This design was run with modified .lib files in place of the original ASAP7 PDK's. Gate delays, capacitances and power were changed (see the excerpt below), so these are not the results of the original ASAP7. The PDK's .lef, .gds and wire RC files are unchanged.

`src/rtl/bit_seq_ctrl_pkg.sv`:
```
// Shared types and constants for the step-pattern sequencer: FSM state
// encoding, default geometry and the six-step power-on pattern table.
package bit_seq_pkg;

   localparam int DEF_OUT_W     = 8;
   localparam int DEF_MAX_STEPS = 8;
   localparam int DEF_DIV_W     = 16;
   localparam int DEF_DEAD_W    = 4;

   typedef enum logic [1:0] {
      ST_IDLE = 2'd0,
      ST_RUN  = 2'd1,
      ST_DEAD = 2'd2
   } state_e;

   // Six-step commutation patterns; unused tail entries stay dark.
   localparam logic [7:0] DEFAULT_TABLE [DEF_MAX_STEPS] = '{
      8'h90, 8'h18, 8'h48, 8'h60, 8'h24, 8'h84, 8'h00, 8'h00
   };

   function automatic logic [7:0] default_entry(input int idx);
      logic [7:0] v;
      v = 8'h00;
      for (int i = 0; i < DEF_MAX_STEPS; i++) begin
         if (i == idx) v = DEFAULT_TABLE[i];
      end
      return v;
   endfunction

endpackage

```
`src/rtl/bit_seq_ctrl_if.sv`:
```
// Configuration, table-write and status bundle between the pin wrapper
// (master) and the sequencer (slave).
interface bit_seq_ctrl_if #(
   parameter int OUT_W     = bit_seq_pkg::DEF_OUT_W,
   parameter int MAX_STEPS = bit_seq_pkg::DEF_MAX_STEPS,
   parameter int DIV_W     = bit_seq_pkg::DEF_DIV_W,
   parameter int DEAD_W    = bit_seq_pkg::DEF_DEAD_W
) ();

   localparam int IDX_W = $clog2(MAX_STEPS);

   logic              en;
   logic              dir;
   logic [DIV_W-1:0]  div;
   logic [DEAD_W-1:0] dead;
   logic [IDX_W-1:0]  last_idx;
   logic              wr_en;
   logic [IDX_W-1:0]  wr_addr;
   logic [OUT_W-1:0]  wr_data;
   logic [OUT_W-1:0]  out;
   logic [IDX_W-1:0]  step_idx;
   logic              step_pulse;
   logic              busy;

   modport master (
      output en, dir, div, dead, last_idx, wr_en, wr_addr, wr_data,
      input  out, step_idx, step_pulse, busy
   );

   modport slave (
      input  en, dir, div, dead, last_idx, wr_en, wr_addr, wr_data,
      output out, step_idx, step_pulse, busy
   );

endinterface

```
`src/rtl/bit_seq_ctrl_table.sv`:
```
// Pattern register file: one synchronous write port, one combinational read
// port with write-through so a same-cycle write is visible to the reader.
module bit_seq_table
   import bit_seq_pkg::*;
#(
   parameter int OUT_W     = DEF_OUT_W,
   parameter int MAX_STEPS = DEF_MAX_STEPS,
   localparam int IDX_W    = $clog2(MAX_STEPS)
) (
   input  logic             clk,
   input  logic             rst_n,
   input  logic             wr_en,
   input  logic [IDX_W-1:0] wr_addr,
   input  logic [OUT_W-1:0] wr_data,
   input  logic [IDX_W-1:0] rd_addr,
   output logic [OUT_W-1:0] rd_data
);

   logic [OUT_W-1:0] tbl_q [MAX_STEPS];
   logic [OUT_W-1:0] tbl_d [MAX_STEPS];

   always_comb begin
      tbl_d = tbl_q;
      if (wr_en) tbl_d[wr_addr] = wr_data;
   end

   assign rd_data = tbl_d[rd_addr];

   always_ff @(posedge clk or negedge rst_n) begin
      if (!rst_n) begin
         for (int i = 0; i < MAX_STEPS; i++) begin
            tbl_q[i] <= OUT_W'(default_entry(i));
         end
      end else begin
         tbl_q <= tbl_d;
      end
   end

endmodule

```
`src/rtl/bit_seq_ctrl.sv`:
```
// Step-pattern sequencer: walks table entries 0..last_idx at div+1 cycles per
// step, optional dead-time blanking between steps, 1-cycle enable latency.
module bit_seq_ctrl
   import bit_seq_pkg::*;
#(
   parameter int OUT_W     = DEF_OUT_W,
   parameter int MAX_STEPS = DEF_MAX_STEPS,
   parameter int DIV_W     = DEF_DIV_W,
   parameter int DEAD_W    = DEF_DEAD_W
) (
   input  logic          clk,
   input  logic          rst_n,
   bit_seq_ctrl_if.slave bus
);

   localparam int IDX_W = $clog2(MAX_STEPS);

   state_e            state_q, state_d;
   logic [DIV_W-1:0]  pc_q, pc_d;
   logic [DEAD_W-1:0] dc_q, dc_d;
   logic [IDX_W-1:0]  idx_q, idx_d;
   logic [OUT_W-1:0]  out_q, out_d;
   logic              pulse_q, pulse_d;

   logic              at_wrap;
   logic [IDX_W-1:0]  nxt_idx;
   logic [IDX_W-1:0]  rd_addr;
   logic [OUT_W-1:0]  rd_data;

   // Out-of-range indices (after last_idx shrinks) fold back on the next advance.
   function automatic logic [IDX_W-1:0] next_index(input logic [IDX_W-1:0] idx,
                                                   input logic [IDX_W-1:0] last,
                                                   input logic             rev);
      if (!rev) return (idx >= last) ? '0 : idx + IDX_W'(1);
      return (idx == '0 || idx > last) ? last : idx - IDX_W'(1);
   endfunction

   assign at_wrap = (pc_q == bus.div);
   assign nxt_idx = next_index(idx_q, bus.last_idx, bus.dir);
   assign rd_addr = (state_q == ST_RUN && at_wrap) ? nxt_idx : idx_q;

   bit_seq_table #(
      .OUT_W     (OUT_W),
      .MAX_STEPS (MAX_STEPS)
   ) u_table (
      .clk     (clk),
      .rst_n   (rst_n),
      .wr_en   (bus.wr_en),
      .wr_addr (bus.wr_addr),
      .wr_data (bus.wr_data),
      .rd_addr (rd_addr),
      .rd_data (rd_data)
   );

   always_comb begin
      state_d = state_q;
      pc_d    = pc_q;
      dc_d    = dc_q;
      idx_d   = idx_q;
      out_d   = out_q;
      pulse_d = 1'b0;

      if (!bus.en) begin
         state_d = ST_IDLE;
         out_d   = '0;
         pc_d    = '0;
         dc_d    = '0;
      end else begin
         case (state_q)
            ST_IDLE: begin
               out_d   = rd_data;
               pc_d    = '0;
               state_d = ST_RUN;
            end
            ST_RUN: begin
               // Re-reading every cycle lets table writes reach the pins at once.
               pc_d  = pc_q + DIV_W'(1);
               out_d = rd_data;
               if (at_wrap) begin
                  pc_d    = '0;
                  pulse_d = 1'b1;
                  idx_d   = nxt_idx;
                  if (bus.dead != '0) begin
                     out_d   = '0;
                     dc_d    = bus.dead;
                     state_d = ST_DEAD;
                  end
               end
            end
            ST_DEAD: begin
               out_d = '0;
               pc_d  = '0;
               dc_d  = dc_q - DEAD_W'(1);
               if (dc_q <= DEAD_W'(1)) begin
                  out_d   = rd_data;
                  dc_d    = '0;
                  state_d = ST_RUN;
               end
            end
            default: begin
               out_d   = '0;
               state_d = ST_IDLE;
            end
         endcase
      end
   end

   always_ff @(posedge clk or negedge rst_n) begin
      if (!rst_n) begin
         state_q <= ST_IDLE;
         pc_q    <= '0;
         dc_q    <= '0;
         idx_q   <= '0;
         out_q   <= '0;
         pulse_q <= 1'b0;
      end else begin
         state_q <= state_d;
         pc_q    <= pc_d;
         dc_q    <= dc_d;
         idx_q   <= idx_d;
         out_q   <= out_d;
         pulse_q <= pulse_d;
      end
   end

   assign bus.out        = out_q;
   assign bus.step_idx   = idx_q;
   assign bus.step_pulse = pulse_q;
   assign bus.busy       = (state_q != ST_IDLE);

endmodule

```
`src/flat_wrapper.sv`:
```
// flat-port wrapper written by rule: the top's interface ports become plain ports
module bit_seq_ctrl_flat import bit_seq_pkg::*;
#(
   parameter int OUT_W     = DEF_OUT_W,
   parameter int MAX_STEPS = DEF_MAX_STEPS,
   parameter int DIV_W     = DEF_DIV_W,
   parameter int DEAD_W    = DEF_DEAD_W
)
  (clk, rst_n, bus_en, bus_dir, bus_div, bus_dead, bus_last_idx, bus_wr_en, bus_wr_addr, bus_wr_data, bus_out, bus_step_idx, bus_step_pulse, bus_busy);
  bit_seq_ctrl_if #(.OUT_W(OUT_W), .MAX_STEPS(MAX_STEPS), .DIV_W(DIV_W), .DEAD_W(DEAD_W)) bus_i ();
  input  logic clk;
  input  logic rst_n;
  input wire logic [$bits(bus_i.en)-1:0] bus_en;
  input wire logic [$bits(bus_i.dir)-1:0] bus_dir;
  input wire logic [$bits(bus_i.div)-1:0] bus_div;
  input wire logic [$bits(bus_i.dead)-1:0] bus_dead;
  input wire logic [$bits(bus_i.last_idx)-1:0] bus_last_idx;
  input wire logic [$bits(bus_i.wr_en)-1:0] bus_wr_en;
  input wire logic [$bits(bus_i.wr_addr)-1:0] bus_wr_addr;
  input wire logic [$bits(bus_i.wr_data)-1:0] bus_wr_data;
  output wire logic [$bits(bus_i.out)-1:0] bus_out;
  output wire logic [$bits(bus_i.step_idx)-1:0] bus_step_idx;
  output wire logic [$bits(bus_i.step_pulse)-1:0] bus_step_pulse;
  output wire logic [$bits(bus_i.busy)-1:0] bus_busy;
  assign bus_i.en = bus_en;
  assign bus_i.dir = bus_dir;
  assign bus_i.div = bus_div;
  assign bus_i.dead = bus_dead;
  assign bus_i.last_idx = bus_last_idx;
  assign bus_i.wr_en = bus_wr_en;
  assign bus_i.wr_addr = bus_wr_addr;
  assign bus_i.wr_data = bus_wr_data;
  assign bus_out = bus_i.out;
  assign bus_step_idx = bus_i.step_idx;
  assign bus_step_pulse = bus_i.step_pulse;
  assign bus_busy = bus_i.busy;
  bit_seq_ctrl #(.OUT_W(OUT_W), .MAX_STEPS(MAX_STEPS), .DIV_W(DIV_W), .DEAD_W(DEAD_W)) u_core (.clk(clk), .rst_n(rst_n), .bus(bus_i));
endmodule
```
`config.mk`:
```
export PLATFORM = asap7
export DESIGN_NAME = bit_seq_ctrl_flat
export DESIGN_NICKNAME = d
export VERILOG_FILES = /design/src/rtl/bit_seq_ctrl_pkg.sv /design/src/rtl/bit_seq_ctrl_if.sv /design/src/rtl/bit_seq_ctrl_table.sv /design/src/rtl/bit_seq_ctrl.sv /design/src/flat_wrapper.sv
export SDC_FILE = /design/constraint.sdc
export NUM_CORES = 1
export LEC_CHECK = 0
export ABC_AREA = 1
export ABC_CLOCK_PERIOD_IN_PS = 500
export BC_NLDM_LIB_FILES = /design/modified/asap7sc7p5t_AO_RVT_FF_nldm_211120.lib /design/modified/asap7sc7p5t_INVBUF_RVT_FF_nldm_220122.lib /design/modified/asap7sc7p5t_OA_RVT_FF_nldm_211120.lib /design/modified/asap7sc7p5t_SIMPLE_RVT_FF_nldm_211120.lib /design/modified/asap7sc7p5t_SEQ_RVT_FF_nldm_220123.lib
export BUFFER_PORTS_ARGS = -buffer_cell BUFx2_ASAP7_75t_R
export CAP_MARGIN = 0
export CELL_PAD_IN_SITES_DETAIL_PLACEMENT = 0
export CELL_PAD_IN_SITES_GLOBAL_PLACEMENT = 1
export CORE_MARGIN = 1.2
export CORE_UTILIZATION = 49
export CORNER = BC
export CTS_CLUSTER_SIZE = 16
export DETAILED_ROUTE_END_ITERATION = 16
export PLACE_DENSITY = 0.87
export SYNTH_ARGS = -nofsm -noshare
export SYNTH_HDL_FRONTEND = slang
export SYNTH_SLANG_ARGS = --single-unit
```
`constraint.sdc`:
```
# times in ps, capacitances in fF
create_clock -name clk -period 500 [get_ports clk]
set_clock_uncertainty 20 [all_clocks]
set_input_delay 100 -clock clk [delete_from_list [all_inputs] [get_ports clk]]
set_output_delay 100 -clock clk [all_outputs]
set_load 5 [all_outputs]
```
`asap7_excerpts/config.mk`:
```
# Some lines of asap7/config.mk
# A value set with ?= is a default, which the design's own settings replace.
export DONT_USE_CELLS          = *x1p*_ASAP7* *xp*_ASAP7*
export DONT_USE_CELLS          += SDF* ICG*
export PLACE_DENSITY ?= 0.60
export MIN_ROUTING_LAYER       ?= M2
export MIN_CLK_ROUTING_LAYER   ?= M4
export MAX_ROUTING_LAYER       ?= M7
```
`asap7_excerpts/tech.lef`:
```
# Some lines of asap7/lef/asap7_tech_1x_201209.lef
LAYER M1
  TYPE ROUTING ;
  DIRECTION VERTICAL ;
  PITCH 0.036 ;
  WIDTH 0.018 ;
END M1
LAYER M2
  TYPE ROUTING ;
  DIRECTION HORIZONTAL ;
  WIDTH 0.018 ;
  PITCH 0.045 0.036 ;
END M2
LAYER M3
  TYPE ROUTING ;
  DIRECTION VERTICAL ;
  PITCH 0.036 ;
  WIDTH 0.018 ;
END M3
LAYER M4
  TYPE ROUTING ;
  DIRECTION HORIZONTAL ;
  PITCH 0.048 ;
  WIDTH 0.024 ;
END M4
LAYER M5
  TYPE ROUTING ;
  DIRECTION VERTICAL ;
  PITCH 0.048 ;
  WIDTH 0.024 ;
END M5
LAYER M6
  TYPE ROUTING ;
  DIRECTION HORIZONTAL ;
  PITCH 0.064 ;
  WIDTH 0.032 ;
END M6
LAYER M7
  TYPE ROUTING ;
  DIRECTION VERTICAL ;
  PITCH 0.064 ;
  WIDTH 0.032 ;
  TYPE ROUTING ;
  DIRECTION VERTICAL ;
END M7
# Some lines of asap7/lef/asap7sc7p5t_28_R_1x_220121a.lef
SITE asap7sc7p5t
  CLASS CORE ;
  SIZE 0.054 BY 0.270 ;
END asap7sc7p5t
```
`asap7_excerpts/setRC.tcl`:
```
# Some lines of asap7/setRC.tcl
# Resistance in kohm and capacitance in fF, per um of wire. Final timing uses extracted values instead.
set_layer_rc -layer M2 -resistance 4.62311E-02 -capacitance 1.84542E-01
set_layer_rc -layer M3 -resistance 3.63251E-02 -capacitance 1.53955E-01
set_layer_rc -layer M4 -resistance 2.03083E-02 -capacitance 1.89434E-01
set_layer_rc -layer M5 -resistance 1.93005E-02 -capacitance 1.71593E-01
set_layer_rc -layer M6 -resistance 1.18619E-02 -capacitance 1.76146E-01
set_layer_rc -layer M7 -resistance 1.25311E-02 -capacitance 1.47030E-01
set_wire_rc -signal -resistance 3.23151E-02 -capacitance 1.73323E-01
set_wire_rc -clock -resistance 5.13971E-02 -capacitance 1.44549E-01
```
`asap7_excerpts/modified/cells.lib`:
```
/* Modified .lib (not the original ASAP7 values) */
/* An excerpt, not the whole library; the values are the modified ones that the flow read. It holds,
   for a selection of cell families, the type with the most total area after synthesis (run 1). It
   also covers part of the worst setup path after layout (run 1). Delay tables are given for some
   arcs of that path, cut to the rows and columns near its slews and loads. The other tables are
   samples, cut to their first index points. Units and nominal conditions, the same in each file,
   are given once. Other cells, attributes and tables are omitted. */
/* /design/modified/asap7sc7p5t_AO_RVT_FF_nldm_211120.lib (modified) */
library (asap7sc7p5t_AO_RVT_FF_nldm_211120) {
  delay_model : table_lookup;
  capacitive_load_unit (1,ff);
  leakage_power_unit : "1pW";
  time_unit : "1ps";
  voltage_unit : "1V";
  input_threshold_pct_fall : 50;
  input_threshold_pct_rise : 50;
  nom_voltage : 0.77;
  output_threshold_pct_fall : 50;
  output_threshold_pct_rise : 50;
  slew_lower_threshold_pct_fall : 10;
  slew_lower_threshold_pct_rise : 10;
  slew_upper_threshold_pct_fall : 90;
  slew_upper_threshold_pct_rise : 90;
  lu_table_template (delay_template_7x7_x1) {
    variable_1 : input_net_transition;
    variable_2 : total_output_net_capacitance;
  }
  cell (AO21x1_ASAP7_75t_R) {
    area : 0.08748;
    leakage_power () {
      value : 63.9718;
    }
    pin (Y) {
      direction : output;
      function : "(A1 * A2) + (B)";
      timing () {
        related_pin : "A1";
        timing_sense : positive_unate;
        timing_type : combinational;
        cell_rise (delay_template_7x7_x1) {
          index_1 ("5, 10");
          index_2 ("0.72, 1.44, 2.88");
          values ( \
            "17.3508, 20.5516, 26.2848", \
            "18.5862, 21.7923, 27.5178" \
          );
        }
      }
    }
    pin (A1) {
      direction : input;
      capacitance : 0.607608;
    }
    pin (A2) {
      direction : input;
      capacitance : 0.62149;
    }
    pin (B) {
      direction : input;
      capacitance : 0.621774;
    }
  }
}
/* /design/modified/asap7sc7p5t_INVBUF_RVT_FF_nldm_220122.lib (modified) */
library (asap7sc7p5t_INVBUF_RVT_FF_nldm_211120) {
  lu_table_template (delay_template_7x7_x1) {
    variable_1 : input_net_transition;
    variable_2 : total_output_net_capacitance;
  }
  cell (BUFx2_ASAP7_75t_R) {
    area : 0.0729;
    leakage_power () {
      value : 106.984;
    }
    pin (Y) {
      direction : output;
      function : "A";
    }
    pin (A) {
      direction : input;
      capacitance : 0.478945;
    }
  }
  cell (BUFx6f_ASAP7_75t_R) {
    area : 0.1458;
    pin (Y) {
      direction : output;
      function : "A";
      timing () {
        related_pin : "A";
        timing_sense : positive_unate;
        timing_type : combinational;
        cell_fall (delay_template_7x7_x1) {
          index_1 ("40, 80");
          index_2 ("11.52, 23.04, 46.08");
          values ( \
            "44.2412, 52.8612, 69.0446", \
            "55.6509, 64.5724, 80.8153" \
          );
        }
      }
    }
    pin (A) {
      direction : input;
      capacitance : 1.10652;
    }
  }
  cell (INVx1_ASAP7_75t_R) {
    area : 0.04374;
    leakage_power () {
      value : 25.4406;
    }
    pin (Y) {
      direction : output;
      function : "!A";
      timing () {
        related_pin : "A";
        timing_sense : negative_unate;
        timing_type : combinational;
        cell_rise (delay_template_7x7_x1) {
          index_1 ("5, 10, 20");
          index_2 ("0.72, 1.44, 2.88");
          values ( \
            "5.45694, 7.53187, 11.5949", \
            "7.00985, 9.29875, 13.3435", \
            "9.20752, 12.2479, 17.0388" \
          );
        }
      }
    }
    pin (A) {
      direction : input;
      capacitance : 0.540136;
    }
  }
}
/* /design/modified/asap7sc7p5t_OA_RVT_FF_nldm_211120.lib (modified) */
library (asap7sc7p5t_OA_RVT_FF_nldm_211120) {
  lu_table_template (delay_template_7x7_x1) {
    variable_1 : input_net_transition;
    variable_2 : total_output_net_capacitance;
  }
  cell (OA21x2_ASAP7_75t_R) {
    area : 0.10206;
    leakage_power () {
      value : 130.232;
    }
    pin (Y) {
      direction : output;
      function : "(A1 * B) + (A2 * B)";
      timing () {
        related_pin : "A1";
        timing_sense : positive_unate;
        timing_type : combinational;
        cell_rise (delay_template_7x7_x1) {
          index_1 ("5, 10");
          index_2 ("1.44, 2.88, 5.76");
          values ( \
            "30.6134, 35.5666, 44.051", \
            "33.4739, 38.4283, 46.9061" \
          );
        }
      }
    }
    pin (A1) {
      direction : input;
      capacitance : 0.457584;
    }
    pin (A2) {
      direction : input;
      capacitance : 0.479883;
    }
    pin (B) {
      direction : input;
      capacitance : 0.470878;
    }
  }
}
/* /design/modified/asap7sc7p5t_SIMPLE_RVT_FF_nldm_211120.lib (modified) */
library (asap7sc7p5t_SIMPLE_RVT_FF_nldm_250407) {
  lu_table_template (delay_template_7x7) {
    variable_1 : input_net_transition;
    variable_2 : total_output_net_capacitance;
  }
  power_lut_template (power_template_7x7) {
    variable_1 : input_transition_time;
    variable_2 : total_output_net_capacitance;
  }
  cell (AND3x1_ASAP7_75t_R) {
    area : 0.08748;
    cell_leakage_power : 70.2857;
    leakage_power () {
      value : 70.2857;
    }
    pin (Y) {
      direction : output;
      function : "(A * B * C)";
      timing () {
        related_pin : "A";
        timing_sense : positive_unate;
        timing_type : combinational;
        cell_rise (delay_template_7x7) {
          index_1 ("5, 10, 20");
          index_2 ("0.72, 1.44");
          values ( \
            "23.7309, 27.5878", \
            "25.6228, 29.4582", \
            "29.373, 33.2285" \
          );
        }
      }
    }
    pin (A) {
      direction : input;
      capacitance : 0.424659;
    }
    pin (B) {
      direction : input;
      capacitance : 0.398091;
    }
    pin (C) {
      direction : input;
      capacitance : 0.419521;
    }
  }
  cell (NAND2x1_ASAP7_75t_R) {
    area : 0.08748;
    cell_leakage_power : 80.3251;
    leakage_power () {
      value : 80.3251;
    }
    pin (Y) {
      direction : output;
      function : "(!A) + (!B)";
      timing () {
        related_pin : "B";
        timing_sense : negative_unate;
        timing_type : combinational;
        cell_rise (delay_template_7x7) {
          index_1 ("10, 20");
          index_2 ("1.44, 2.88, 5.76");
          values ( \
            "10.1147, 14.168, 22.0621", \
            "13.0968, 17.6101, 25.5188" \
          );
        }
      }
      internal_power () {
        related_pin : "B";
        rise_power (power_template_7x7) {
          index_1 ("5, 10, 20");
          index_2 ("0.72, 1.44");
          values ( \
            "0.287481, 0.31431", \
            "0.2622, 0.285476", \
            "0.253262, 0.267187" \
          );
        }
      }
    }
    pin (A) {
      direction : input;
      capacitance : 1.06819;
    }
    pin (B) {
      direction : input;
      capacitance : 1.06974;
    }
  }
  cell (NAND2x2_ASAP7_75t_R) {
    area : 0.1458;
    pin (Y) {
      direction : output;
      function : "(!A) + (!B)";
      timing () {
        related_pin : "B";
        timing_sense : negative_unate;
        timing_type : combinational;
        cell_rise (delay_template_7x7) {
          index_1 ("20, 40");
          index_2 ("1.44, 2.88");
          values ( \
            "10.3737, 13.2241", \
            "13.7401, 17.4451" \
          );
        }
      }
    }
    pin (A) {
      direction : input;
      capacitance : 2.0781;
    }
    pin (B) {
      direction : input;
      capacitance : 2.19954;
    }
  }
  cell (NOR2x1_ASAP7_75t_R) {
    area : 0.08748;
    cell_leakage_power : 30.7348;
    leakage_power () {
      value : 30.7348;
    }
    pin (Y) {
      direction : output;
      function : "(!A * !B)";
      timing () {
        related_pin : "A";
        timing_sense : negative_unate;
        timing_type : combinational;
        cell_fall (delay_template_7x7) {
          index_1 ("10, 20");
          index_2 ("0.72, 1.44");
          values ( \
            "10.0848, 12.2292", \
            "12.8145, 15.5328" \
          );
        }
      }
      internal_power () {
        related_pin : "B";
        rise_power (power_template_7x7) {
          index_1 ("5, 10");
          index_2 ("0.72, 1.44");
          values ( \
            "0.582777, 0.596245", \
            "0.567803, 0.578972" \
          );
        }
      }
    }
    pin (A) {
      direction : input;
      capacitance : 0.751714;
    }
    pin (B) {
      direction : input;
      capacitance : 0.761891;
    }
  }
  cell (OR4x1_ASAP7_75t_R) {
    area : 0.10206;
    cell_leakage_power : 77.8507;
    leakage_power () {
      value : 77.8507;
    }
    pin (Y) {
      direction : output;
      function : "(A) + (B) + (C) + (D)";
      timing () {
        related_pin : "A";
        timing_sense : positive_unate;
        timing_type : combinational;
        cell_rise (delay_template_7x7) {
          index_1 ("5, 10");
          index_2 ("0.72, 1.44");
          values ( \
            "15.7078, 18.951", \
            "17.9522, 21.1993" \
          );
        }
      }
    }
    pin (A) {
      direction : input;
      capacitance : 0.46642;
    }
    pin (B) {
      direction : input;
      capacitance : 0.435688;
    }
    pin (C) {
      direction : input;
      capacitance : 0.434757;
    }
    pin (D) {
      direction : input;
      capacitance : 0.447615;
    }
  }
  cell (TIEHIx1_ASAP7_75t_R) {
    area : 0.04374;
    cell_leakage_power : 0.726471;
    leakage_power () {
      value : 0.726471;
    }
    pin (H) {
      direction : output;
      function : "1";
    }
  }
  cell (XOR2x2_ASAP7_75t_R) {
    area : 0.16038;
    cell_leakage_power : 146.68;
    leakage_power () {
      value : 146.68;
    }
    pin (Y) {
      direction : output;
      function : "(A * !B) + (!A * B)";
      timing () {
        related_pin : "A";
        timing_sense : non_unate;
        timing_type : combinational;
        cell_fall (delay_template_7x7) {
          index_1 ("80, 160");
          index_2 ("1.44, 2.88");
          values ( \
            "63.4844, 68.2759", \
            "82.3044, 87.5987" \
          );
        }
      }
    }
    pin (A) {
      direction : input;
      capacitance : 0.68712;
    }
    pin (B) {
      direction : input;
      capacitance : 0.746401;
    }
  }
}
/* /design/modified/asap7sc7p5t_SEQ_RVT_FF_nldm_220123.lib (modified) */
library (asap7sc7p5t_SEQ_RVT_FF_nldm_220123) {
  lu_table_template (delay_template_7x7) {
    variable_1 : input_net_transition;
    variable_2 : total_output_net_capacitance;
  }
  power_lut_template (passive_power_template_7x1) {
    variable_1 : input_transition_time;
  }
  cell (DFFASRHQNx1_ASAP7_75t_R) {
    area : 0.37908;
    leakage_power () {
      value : 122.029;
    }
    pin (QN) {
      direction : output;
      function : "IQN";
      timing () {
        related_pin : "CLK";
        timing_sense : non_unate;
        timing_type : rising_edge;
        cell_rise (delay_template_7x7) {
          index_1 ("20, 40");
          index_2 ("2.88, 5.76, 11.52");
          values ( \
            "87.9415, 104.783, 133.482", \
            "94.7768, 111.617, 140.305" \
          );
        }
      }
    }
    pin (CLK) {
      direction : input;
      capacitance : 0.442774;
      internal_power () {
        when : "(!D * !RESETN * !SETN * !QN)";
        rise_power (passive_power_template_7x1) {
          index_1 ("5, 10");
          values ( \
            "0.304395, 0.299991" \
          );
        }
      }
    }
    pin (D) {
      direction : input;
      capacitance : 0.548618;
    }
    pin (RESETN) {
      direction : input;
      capacitance : 0.70656;
    }
    pin (SETN) {
      direction : input;
      capacitance : 1.02472;
    }
    ff (IQN,IQNN) {
      clear : "!SETN";
      clocked_on : "CLK";
      next_state : "!D";
      preset : "!RESETN";
    }
  }
}
```
(results with the modified .lib)
Cells and area after synthesis (run 1), for the excerpt's cell types
{"cell": "DFFASRHQNx1", "count": 98, "area_um2": 37.150}
{"cell": "NAND2x1", "count": 126, "area_um2": 11.022}
{"cell": "NOR2x1", "count": 107, "area_um2": 9.360}
{"cell": "INVx1", "count": 136, "area_um2": 5.949}
{"cell": "AO21x1", "count": 66, "area_um2": 5.774}
{"cell": "OA21x2", "count": 33, "area_um2": 3.368}
{"cell": "XOR2x2", "count": 16, "area_um2": 2.566}
{"cell": "BUFx2", "count": 31, "area_um2": 2.260}
{"cell": "NAND2x2", "count": 15, "area_um2": 2.187}
{"cell": "AND3x1", "count": 9, "area_um2": 0.787}
{"cell": "BUFx6f", "count": 5, "area_um2": 0.729}
{"cell": "OR4x1", "count": 1, "area_um2": 0.102}
{"cell": "TIEHIx1", "count": 1, "area_um2": 0.044}
{"cell": "other types (18)", "count": 135, "area_um2": 19.275}
{"cell": "all cells", "count": 779, "area_um2": 100.573}

Cell delays on the worst setup path of the routed design (run 1)
With extracted wires. A load is pins plus wire; the timer also models wire resistance, so a delay can differ from the table's value at that load.
{"block": "layout_launch", "path_type": "reg2reg", "launch_clock_arrival_ps": 88.3}
{"cell": "DFFASRHQNx1", "arc": "CLK->QN", "edges": "rise->rise", "input_wire_delay_ps": 0.0, "input_transition_ps": 38.2, "load_fF": 6.14, "arc_delay_ps": 112.6}
{"cell": "XOR2x2", "arc": "A->Y", "edges": "rise->fall", "input_wire_delay_ps": 0.7, "input_transition_ps": 81.6, "load_fF": 1.13, "arc_delay_ps": 62.8}
{"cell": "NAND2x1", "arc": "B->Y", "edges": "fall->rise", "input_wire_delay_ps": 0.1, "input_transition_ps": 16.9, "load_fF": 1.49, "arc_delay_ps": 12.3}
{"cell": "NOR2x1", "arc": "A->Y", "edges": "rise->fall", "input_wire_delay_ps": 0.2, "input_transition_ps": 15.8, "load_fF": 1.27, "arc_delay_ps": 13.5}
{"cell": "NAND2x1", "arc": "B->Y", "edges": "fall->rise", "input_wire_delay_ps": 0.1, "input_transition_ps": 14.8, "load_fF": 3.71, "arc_delay_ps": 17.9}
{"cell": "NOR3x2", "arc": "A->Y", "edges": "rise->fall", "input_wire_delay_ps": 0.4, "input_transition_ps": 28.6, "load_fF": 4.26, "arc_delay_ps": 19.4}
{"cell": "NAND2x2", "arc": "A->Y", "edges": "fall->rise", "input_wire_delay_ps": 0.5, "input_transition_ps": 29.1, "load_fF": 2.95, "arc_delay_ps": 17.2}
{"cell": "NAND2x2", "arc": "B->Y", "edges": "rise->fall", "input_wire_delay_ps": 0.3, "input_transition_ps": 19.0, "load_fF": 21.57, "arc_delay_ps": 29.2}
{"cell": "BUFx6f", "arc": "A->Y", "edges": "fall->fall", "input_wire_delay_ps": 1.8, "input_transition_ps": 57.4, "load_fF": 14.18, "arc_delay_ps": 50.8}
{"cell": "NAND2x2", "arc": "B->Y", "edges": "fall->rise", "input_wire_delay_ps": 0.5, "input_transition_ps": 30.4, "load_fF": 1.51, "arc_delay_ps": 12.3}
{"cell": "NAND3x1", "arc": "A->Y", "edges": "rise->fall", "input_wire_delay_ps": 0.1, "input_transition_ps": 14.8, "load_fF": 1.49, "arc_delay_ps": 9.4}
{"cell": "NAND3x1", "arc": "A->Y", "edges": "fall->rise", "input_wire_delay_ps": 0.1, "input_transition_ps": 30.3, "load_fF": 1.37, "arc_delay_ps": 16.1}
{"cell": "NAND2x1", "arc": "B->Y", "edges": "rise->fall", "input_wire_delay_ps": 0.2, "input_transition_ps": 26.9, "load_fF": 1.69, "arc_delay_ps": 11.7}
{"cell": "NOR2x2", "arc": "B->Y", "edges": "fall->rise", "input_wire_delay_ps": 0.2, "input_transition_ps": 22.3, "load_fF": 0.95, "arc_delay_ps": 10.2}
{"block": "layout_path_end", "arrival_time_ps": 488.9, "required_time_ps": 544.2, "slack_ps": 55.2}

(results with the modified .lib)
==> results of run 1 <==
==> worst max-delay path: stages, from the launching register on <==
cell         delay, ps
DFFASRHQNx1        113
XOR2x2              63
NAND2x1             12
NOR2x1              14
NAND2x1             18
NOR3x2              19
NAND2x2             17
NAND2x2             29
BUFx6f              51
NAND2x2             12
NAND3x1              9
NAND3x1             16
NAND2x1             12
NOR2x2              10
==> synth_stat cells (2+ instances only) <==
cell	number
AO32x1	7
NAND3x1	66
AO21x1	66
NOR2x1	107
INVx1	136
BUFx3	5
INVx5	2
INVx2	2
NOR2x2	9
OA21x2	33
AOI211x1	2
NAND2x2	15
XNOR2x2	7
AND2x2	7
BUFx6f	5
DFFASRHQNx1	98
OAI21x1	5
NAND2x1	126
AND3x1	9
XOR2x2	16
AOI21x1	13
BUFx2	31
NOR3x1	4
==> flip-flops by register name (all words and copies together) (netlist names) <==
signal and count:
u_core.state_q 2, u_core.dc_q 4, u_core.u_table.tbl_q 64, u_core.bus.step_pulse 1
u_core.pc_q 16, u_core.bus.step_idx 3, u_core.bus.out 8
==> worst paths after layout <==
kind	start	to	slack, ps	depth (start not counted)
worst max-delay path	u_core.pc_q[14]	u_core.bus.out[1]	55	13
worst min-delay path	rst_n	u_core.u_table.tbl_q[14]	5	1
worst max register to register	u_core.pc_q[14]	u_core.bus.out[1]	55	13
worst min register to register	u_core.u_table.tbl_q[1]	u_core.u_table.tbl_q[1]	56	2
max in group asynchronous	rst_n	u_core.bus.out[5]	322	2
min in group clk	bus_en	u_core.state_q[1]	20	2
==> through the flow <==
| step | area (um^2) | utilization | hold WS, ps | setup WS, ps | power, W |
|---|---|---|---|---|---|
| after detailed placement | 109 | 0.545 | 55.6 | 59.4 | 0.000533 |
| after global placement | 109 | 0.545 | 55.7 | 61.3 | 0.000532 |
| final | 112 | 0.558 | 5.47 | 55.2 | 0.000712 |
| after floorplan | 105 | - | 35.1 | 97.2 | 0.000502 |
| after CTS | 112 | 0.558 | 5.24 | 55.2 | 0.000715 |
| after global routing | 112 | 0.558 | 6.15 | 40.0 | 0.000738 |
==> power groups by stage <==
stage | clock network, W | logic [W] | registers (W)
detailed placement | 0 | 0.000234 | 0.000299
floorplan | 0 | 0.000206 | 0.000296
global placement | 0 | 0.000234 | 0.000298
CTS | 0.000187 | 0.000236 | 0.000292
global route | 0.000196 | 0.000248 | 0.000294
finish | 0.000185 | 0.000235 | 0.000292
==> logic make-up (layout without fill, tap and decap cells) <==
logic type | Yosys count | count (layout) | share of synthesized area
and+or+nand+nor | 348 | 348 | 0.370
other | 1 | 98 | 0.000435
buffers and inverters | 182 | 218 | 0.0990
AOI/OAI and AO/OA | 127 | 127 | 0.125
xor gates and xnor gates | 23 | 23 | 0.0367
DFF | 98 | 98 | 0.369
==> routing by layer <==
layer	vias up	track usage	part of all wire
M2	3590	0.178	0.38
M7	-	0	0
M6	0	0	0
M4	42	0.0157	0.066
M5	2	0.0219	0.027
M3	265	0.172	0.52
M1	2543	-	-
==> area by class of cell <==
class | instances | area, um^2 | area share
tie cells | 98 | 4.29 | 0.0384
clock buffers | 14 | 2.22 | 0.0198
repair buffers | 62 | 4.93 | 0.0441
multi-input cells | 498 | 53.4 | 0.478
flip-flops and latches | 98 | 37.1 | 0.333
well taps | 104 | 3.03 | 0.0271
inverters | 140 | 6.27 | 0.0561
clock inverters | 2 | 0.423 | 0.00378
==> summary.md, run 1 <==
| Metric | Value |
|---|---|
| Status | complete, no violations |
| Final setup fails | 0 |
| Number of buffers created by CTS | 9 |
| CTS tree | built |
| Register bit total from synthesis | 98 |
| Fillers | 1,145 |
| Psw | 0.000242 W |
| Asr flop ratio synth | 1.00 |
| Post-synthesis sequential area ratio | 0.369 |
| Clock power share | 0.260 |
| N_diodes | 0 |
| Pre-Repair DR Iteration Count | 4 |
| Clock buffer depth | 2 |
| Final Cycle Share | 0.890 |
| Vias post-DR | about 6,400 |
| Worst-Skew Late Latency | 88 ps |
| Syn_area_per_cell | 0.129 um^2 |
| Row count | 52 |
| Ys Warns | 1 |
| CP endpoint kind | flip-flop |
| Comb pwr share | 0.330 |
| # Post-CTS Setup Buffers | 0 |
| Largest net degree at the start of global routing | 52 |
| H-tree Lvls | 3 |
| Antenna Nets Post-Route | 0 |
| Worst Hold Class | input port to asynchronous set/reset pin |
| Yosys top cell by area | DFFASRHQNx1 |
| Pwr Density | 6370 nW/um^2 |
| Die W | 16.7 um |
| Worst VDD drop | approximately 2.1 mV |
| M2 Wirelength | a little under 700 um |
| DRT iter0 DRCs | 143 |
| CTS root buf | BUFx4 |
| Hold buffers post-CTS | 0 |
| Number of global-route vias before repair | 6,045 |
| Port buffer count | 51 |
| Worst EP arrival | 489 ps |
| Critical Path Fanout Max | 14 |
| Setup TNS | 0 ps |
| DP Cell Count | 1,000 |
| Finished Layout Cells | 1,016 |
| First-pass GRT wire length | 2900 um |
| Slew @ Worst Pin | 205 ps |
| Layout Area Growth over Synthesis | 11.1% |
| Crit path required time | 544 ps |
| Share of cells above drive strength 1 | 0.188 |
| Cells after Synth | about 800 |
| Sw Ratio | 0.340 |
| DPL Wire Length | ~1400 um |
| Startpoint Class | flip-flop |
| Die area | 280 um^2 |
| RSZ-0062 raised after global routing | no |
| Reg clk slew, reported paths | 38 ps |
| Commonest non-fill, non-tap cell in the layout | INVx1 |
| Core area | around 200 um^2 |
| Ranking of synthesized cells by area | DFFASRHQNx1 37%, NAND2x1 11%, NAND3x1 11% |
| Sequential share of power | 0.409 |
| WL final | ~1800 um |
| Prevailing post-synth register cell | DFFASRHQNx1 |
| GRT overflow | 0 |
| WL M4 | 118 um |
| CP Class | flip-flop to flip-flop |
| Lkg Pwr | 52.6 nW |
| Sink Count | approximately 100 |
| Synth top area share | 0.369 |
| Via-per-instance ratio | 6.34 |
| Initial Utilization | 0.502 |
| Commonest cells after routing, fill and taps aside | 136 x INVx1, 126 x NAND2x1, 107 x NOR2x1 |
| Final Max Tran Viols | 0 |
| Chip height | ~17 um |
| Max transition margin | 0.358 |
| Post-CTS resize count | 0 |
| Synth unique cells | 31 |
| Max Cap Viol | 0 |
| Synthesized cell area | 101 um^2 |
| Routed len/inst | between 1.5 and 2 um |
| Layout Nets | 946 |
| Crit path time final | 445 ps |
| Hold Vio Cnt, Final | 0 |
| I/O Pins | 52 |
| Cell Int Power | 0.000470 W |
| Total GRT Usage | 0.0799 |
| Number of remaining DRC errors | 0 |
| M3 wire length | approximately 930 um |
| Fmax | around 2200 MHz |
| Routability-driven placement congestion ratio | 0.547 |
Power figures use the tool's default switching activity.
==> run 2: changes to the inputs <==
--- a/config.mk
+++ b/config.mk
@@ -13,11 +13,12 @@
 export CELL_PAD_IN_SITES_DETAIL_PLACEMENT = 0
 export CELL_PAD_IN_SITES_GLOBAL_PLACEMENT = 1
 export CORE_MARGIN = 1.2
-export CORE_UTILIZATION = 49
+export CORE_UTILIZATION = 50
 export CORNER = BC
+export CTS_BUF_LIST = BUFx8_ASAP7_75t_R
 export CTS_CLUSTER_SIZE = 16
 export DETAILED_ROUTE_END_ITERATION = 16
-export PLACE_DENSITY = 0.87
+export PLACE_DENSITY = 0.89
 export SYNTH_ARGS = -nofsm -noshare
 export SYNTH_HDL_FRONTEND = slang
 export SYNTH_SLANG_ARGS = --single-unit
(results with the modified .lib)
==> summary.md, run 2 (synthesis results as in run 1) <==
| Metric | Value |
|---|---|
| Number of remaining DRC errors | 0 (unchanged) |
| Max transition margin | 0.339 (-0.0192) |
| I/O Pins | 52 (unchanged) |
| Post-CTS resize count | 0 (unchanged) |
| H-tree Lvls | 3 (unchanged) |
| Fillers | 1,070 (-6.6%) |
| R2R depth | 16 (+3) |
| M2 Wirelength | 727 um (+6.0%) |
| Reg clk slew, reported paths | 27 ps (-11 ps) |
| CTS root buf | BUFx8 |
| Critical Path Fanout Max | 13 (-1) |
| Total GRT Usage | 0.0817 (+0.00180) |
| DPL Wire Length | 1370 um (-0.68%) |
| Total area of sequential cells | 37.1 um^2 (unchanged) |
| WL final | 1850 um (+3.2%) |
| Flip-flop count of the largest register after layout | 64 (unchanged) |
| R2R setup slack | 65 ps (+10 ps) |
| CP endpoint kind | flip-flop |
| DRT iter0 DRCs | 97 (-32%) |
| Chip height | 16.6 um (-0.86%) |
| Worst Hold Class | input port to asynchronous set/reset pin |
| WL M4 | 152 um (+29%) |
| Largest net degree at the start of global routing | 55 (+5.8%) |
| Core area | 194 um^2 (-3.0%) |
| Hold buffers post-CTS | 0 (unchanged) |
| Share of cells above drive strength 1 | 0.186 (-0.00110) |
| Lkg Pwr | 52.6 nW (about the same) |
| Fmax | 2300 MHz (+2.3%) |
| Worst VDD drop | 2.18 mV (+2.7%) |
| First-pass GRT wire length | 2960 um (+2.2%) |
| Reg with most FFs | u_core.u_table.tbl_q |
| GRT overflow | 0 (unchanged) |
| Final Cell Area | 111 um^2 (-0.24%) |
| Routability-driven placement congestion ratio | 0.566 (+3.6%) |
| Sink Count | 98 (unchanged) |
| Max Cap Viol | 0 (unchanged) |
| Crit path required time | 534 ps (-10 ps) |
| Startpoint Class | flip-flop |
| Number of buffers created by CTS | 9 (unchanged) |
| CP endpoint | u_core.bus.out[0] |
| Die area | 275 um^2 (-1.7%) |
| CP Class | flip-flop to flip-flop |
| Final setup fails | 0 (unchanged) |
| Final Cycle Share | 0.870 (-0.0198) |
| Status | complete, no violations |
| Layout Nets | 946 (unchanged) |
| Clock buffer depth | 2 (unchanged) |
| RR Endpoint | u_core.bus.out[0] |
| N_diodes | 0 (unchanged) |
| Layout Utilization | 0.574 (+0.0161) |
| Slew @ Worst Pin | 211 ps (+6.16 ps) |
| CTS tree | built |
| Setup TNS | 0 ps (unchanged) |
| Via-per-instance ratio | 6.50 (+2.5%) |
| Number of global-route vias before repair | 6,069 (+0.40%) |
| # Post-CTS Setup Buffers | 0 (unchanged) |
| Worst-Skew Late Latency | 75 ps (-13 ps) |
| Layout Area Growth over Synthesis | 10.8% |
| Crit path time final | 435 ps (-9.90 ps) |
| Port buffer count | 51 (unchanged) |
| Pwr Density | 6340 nW/um^2 (-0.49%) |
| Routed len/inst | 1.82 um (+3.4%) |
| Vias post-DR | 6,590 (+2.3%) |
| Crit path launch | u_core.bus.step_idx[1] |
| Hold Vio Cnt, Final | 0 (unchanged) |
| Final Max Tran Viols | 0 (unchanged) |
| Antenna Nets Post-Route | 0 (unchanged) |
| Worst EP arrival | 469 ps (-20 ps) |
| Worst r2r src | u_core.bus.step_idx[1] |
| Commonest non-fill, non-tap cell in the layout | INVx1 |
| Multi-input logic area | 53.4 um^2 (unchanged) |
| Commonest cells after routing, fill and taps aside | 137 x INVx1, 126 x NAND2x1, 107 x NOR2x1 |
| Die W | 16.6 um (-0.86%) |
| Initial Utilization | 0.518 (+0.0157) |
| Row count | 51 (-1.9%) |
| RSZ-0062 raised after global routing | no |
| Pre-Repair DR Iteration Count | 5 (+1) |
| Post-DP Area | 109 um^2 (unchanged) |
| M3 wire length | 913 um (-2.2%) |
run 2: final cells by class:
cell class / instances / area share
clock buffer: 10 / 0.0157
clock inverter: 6 / 0.00562
inverter: 140 / 0.0562
multi-input combinational: 498 / 0.479
sequential: 98 / 0.333
tap: 102 / 0.0267
tie: 98 / 0.0385
timing repair buffer: 62 / 0.0447
run 2: per-stage QoR:
stage	instances	hold WS (ps)	total power, W	setup slack [ps]
2_1_floorplan	876	35.1	0.000502	97.2
3_5_place_dp	998	55.7	0.000533	58.7
3_3_place_gp	998	55.7	0.000531	58.6
4_1_cts	1014	20.7	0.000709	65.0
5_1_grt	1014	17.9	0.000731	46.9
6_report	1014	16.2	0.000707	65.1
run 2: worst min path at each step:
stage | depth (start not counted) | end | startpoint | slack (ps)
finish | 1 | u_core.u_table.tbl_q[50] | rst_n | 16
global route | 1 | u_core.u_table.tbl_q[58] | rst_n | 18
CTS | 1 | u_core.u_table.tbl_q[50] | rst_n | 21
detailed placement | 2 | u_core.u_table.tbl_q[11] | u_core.u_table.tbl_q[11] | 56
global placement | 2 | u_core.u_table.tbl_q[9] | u_core.u_table.tbl_q[9] | 56
floorplan | 0 | u_core.u_table.tbl_q[18] | rst_n | 35
run 2: metal layers:
metal,track usage,part of all wire,up-vias
M1,-,-,2543
M2,0.193,0.39,3651
M3,0.166,0.49,347
M4,0.0147,0.082,49
M5,0.0236,0.028,0
M6,0,0,0
M7,0,0,-
run 2: report_power, final:
part | internal [W] | switching, W
sequential | 0.000274 | 0.0000175
combinational | 0.000106 | 0.000129
clock | 0.0000774 | 0.000103
run 2: worst max-delay path, cell delays in order, from the launching register on:
cell and delay [ps]:
DFFASRHQNx1 111, NAND2x1 33, NAND3x1 15, NAND2x2 13, NAND2x2 12, NAND2x2 15, NAND2x2 10, NAND2x1 11
NAND2x1 13, NAND2x2 13, NAND2x2 31, BUFx6f 51, NAND2x1 15, NAND3x1 9, NAND2x1 10, NOR2x1 14
NOR2x2 10
==> run 3: changes to the inputs <==
--- a/config.mk
+++ b/config.mk
@@ -12,13 +12,15 @@
 export CAP_MARGIN = 0
 export CELL_PAD_IN_SITES_DETAIL_PLACEMENT = 0
 export CELL_PAD_IN_SITES_GLOBAL_PLACEMENT = 1
-export CORE_MARGIN = 1.2
+export CORE_ASPECT_RATIO = 1.75
+export CORE_MARGIN = 1
 export CORE_UTILIZATION = 50
 export CORNER = BC
 export CTS_BUF_LIST = BUFx8_ASAP7_75t_R
 export CTS_CLUSTER_SIZE = 16
 export DETAILED_ROUTE_END_ITERATION = 16
 export PLACE_DENSITY = 0.89
+export SETUP_SLACK_MARGIN = 50.0
 export SYNTH_ARGS = -nofsm -noshare
 export SYNTH_HDL_FRONTEND = slang
 export SYNTH_SLANG_ARGS = --single-unit
(results with the modified .lib)
==> summary.md, run 3 (synthesis results as in run 1) <==
| Metric | Value |
|---|---|
| Reg clk slew, reported paths | 23 ps (-4 ps) |
| RSZ-0062 raised after global routing | no |
| Layout Area Growth over Synthesis | 11.5% |
| Max Cap Viol | 0 (unchanged) |
| Pwr Density | 6170 nW/um^2 (-2.7%) |
| H-tree Lvls | 3 (unchanged) |
| Multi-input logic area | 53.6 um^2 (+0.27%) |
| Finished Layout Cells | 1,050 (+3.6%) |
| Commonest non-fill, non-tap cell in the layout | INVx1 |
| Number of buffers created by CTS | 9 (unchanged) |
| WL M4 | 99 um (-35%) |
| CTS tree | built |
| Reg with most FFs | u_core.u_table.tbl_q |
| Fmax | 2330 MHz (+1.5%) |
| Critical Path Fanout Max | 16 (+3) |
| Row count | 69 (+35%) |
| Setup TNS | 0 ps (unchanged) |
| Worst VDD drop | 2.85 mV (+31%) |
| Die area | 264 um^2 (-3.9%) |
| Number of remaining DRC errors | 0 (unchanged) |
| WL final | 1870 um (+1.2%) |
| Initial Utilization | 0.505 (-0.0133) |
| Layout Utilization | 0.563 (-0.0113) |
| Slew @ Worst Pin | 200 ps (-11.1 ps) |
| Hold buffers post-CTS | 0 (unchanged) |
| Final Max Tran Viols | 0 (unchanged) |
| Commonest cells after routing, fill and taps aside | 138 x INVx1, 126 x NAND2x1, 107 x NOR2x1 |
| Share of cells above drive strength 1 | 0.185 (-0.00110) |
| Core area | 199 um^2 (+2.6%) |
| Startpoint Class | flip-flop |
| Flip-flop count of the largest register after layout | 64 (unchanged) |
| CTS root buf | BUFx8 |
| Die W | 12.7 um (-23%) |
| Worst-Skew Late Latency | 75 ps (about the same) |
| Worst r2r src | u_core.bus.step_idx[0] |
| Crit path required time | 533 ps (about the same) |
| Worst EP arrival | 462 ps (-7 ps) |
| Vias post-DR | 6,373 (-3.3%) |
| Sink Count | 98 (unchanged) |
| DPL Wire Length | 1470 um (+7.3%) |
| M3 wire length | 1130 um (+24%) |
| Tot Pwr | 0.000692 W (-2.1%) |
| Fillers | 1,133 (+5.9%) |
| Total area of sequential cells | 37.1 um^2 (unchanged) |
| Total GRT Usage | 0.0890 (+0.00727) |
| Number of global-route vias before repair | 6,298 (+3.8%) |
| Hold Vio Cnt, Final | 0 (unchanged) |
| DRT iter0 DRCs | 86 (-11%) |
| Via-per-instance ratio | 6.07 (-6.6%) |
| Routed len/inst | 1.78 um (-2.2%) |
| N_diodes | 0 (unchanged) |
| Clock buffer depth | 2 (unchanged) |
| Final setup fails | 0 (unchanged) |
| M2 Wirelength | 593 um (-18%) |
| I/O Pins | 52 (unchanged) |
| Port buffer count | 51 (unchanged) |
| Chip height | 20.8 um (+25%) |
| DP Cell Count | 1,033 (+3.5%) |
| First-pass GRT wire length | 3020 um (+1.9%) |
| CP Class | flip-flop to flip-flop |
| Final Cycle Share | 0.857 (-0.0129) |
| CP endpoint kind | flip-flop |
| R2R depth | 15 (-1) |
| Antenna Nets Post-Route | 0 (unchanged) |
| Max transition margin | 0.374 (+0.0346) |
| RR Endpoint | u_core.bus.out[2] |
| R2R setup slack | 72 ps (+6 ps) |
| GRT overflow | 0 (unchanged) |
| Lkg Pwr | 51.4 nW (-2.4%) |
| Crit path time final | 428 ps (-6.46 ps) |
| Worst Hold Class | input port to asynchronous set/reset pin |
| Largest net degree at the start of global routing | 47 (-15%) |
| Pre-Repair DR Iteration Count | 4 (-1) |
| Status | complete, no violations |
| Layout Nets | 947 (+0.11%) |
| Routability-driven placement congestion ratio | 0.553 (-2.5%) |
-- run 3: critical path: stages, from the launching register on --
cell,delay (ps)
DFFASRHQNx1,110
INVx5,17
NAND3x1,23
NAND2x2,11
NAND2x2,14
NAND2x2,13
NAND2x2,12
NAND2x1,8
NAND2x1,17
NAND2x2,13
BUFx3,62
NAND3x1,26
NAND3x1,12
NAND3x1,16
NAND2x1,12
NOR2x2,9
-- run 3: metal layers --
layer	GRT usage	part of all wire	vias up
M1	-	-	2545
M2	0.163	0.32	3534
M3	0.222	0.61	256
M4	0.0159	0.053	38
M5	0.0227	0.024	0
M6	0	0	0
M7	0	0	-
-- run 3: stage by stage --
stage	setup slack (ps)	hold slack [ps]	cell area, um^2
after floorplan	97.2	35.1	105
after global placement	41.6	55.5	110
after detailed placement	39.1	56.0	110
after CTS	59.3	17.5	112
after global routing	58.2	15.0	112
final	71.6	13.6	112
-- run 3: how the worst max path moves through the flow --
stage                                      start           endpoint  slack [ps]  depth (start not counted)
final                     u_core.bus.step_idx[0]  u_core.bus.out[2]          72                         15
after global routing      u_core.bus.step_idx[0]  u_core.bus.out[4]          58                         15
after CTS                        u_core.pc_q[15]  u_core.bus.out[2]          59                         12
after detailed placement         bus_last_idx[2]  u_core.bus.out[2]          39                         16
after global placement           bus_last_idx[2]  u_core.bus.out[0]          42                         16
after floorplan                  u_core.pc_q[11]  u_core.bus.out[3]          97                         13
-- run 3: final cells by class --
class,count,area share
repair buffers,62,0.0419
well taps,138,0.0359
multi-input cells,499,0.478
clock inverters,4,0.00208
clock buffers,11,0.0172
inverters,140,0.0559
tie cells,98,0.0382
flip-flops and latches,98,0.331
-- run 3: power breakdown --
group | internal, W | switching, W
Combinational | 0.000106 | 0.000130
Clock | 0.0000750 | 0.0000900
Sequential | 0.000274 | 0.0000172
-- run 3: repair_timing --
action,CTS,global route
gates resized for setup,0,1
endpoints found under the setup margin,8,8
cloned,1,0
pin swaps,1,0
setup buffers,1,0
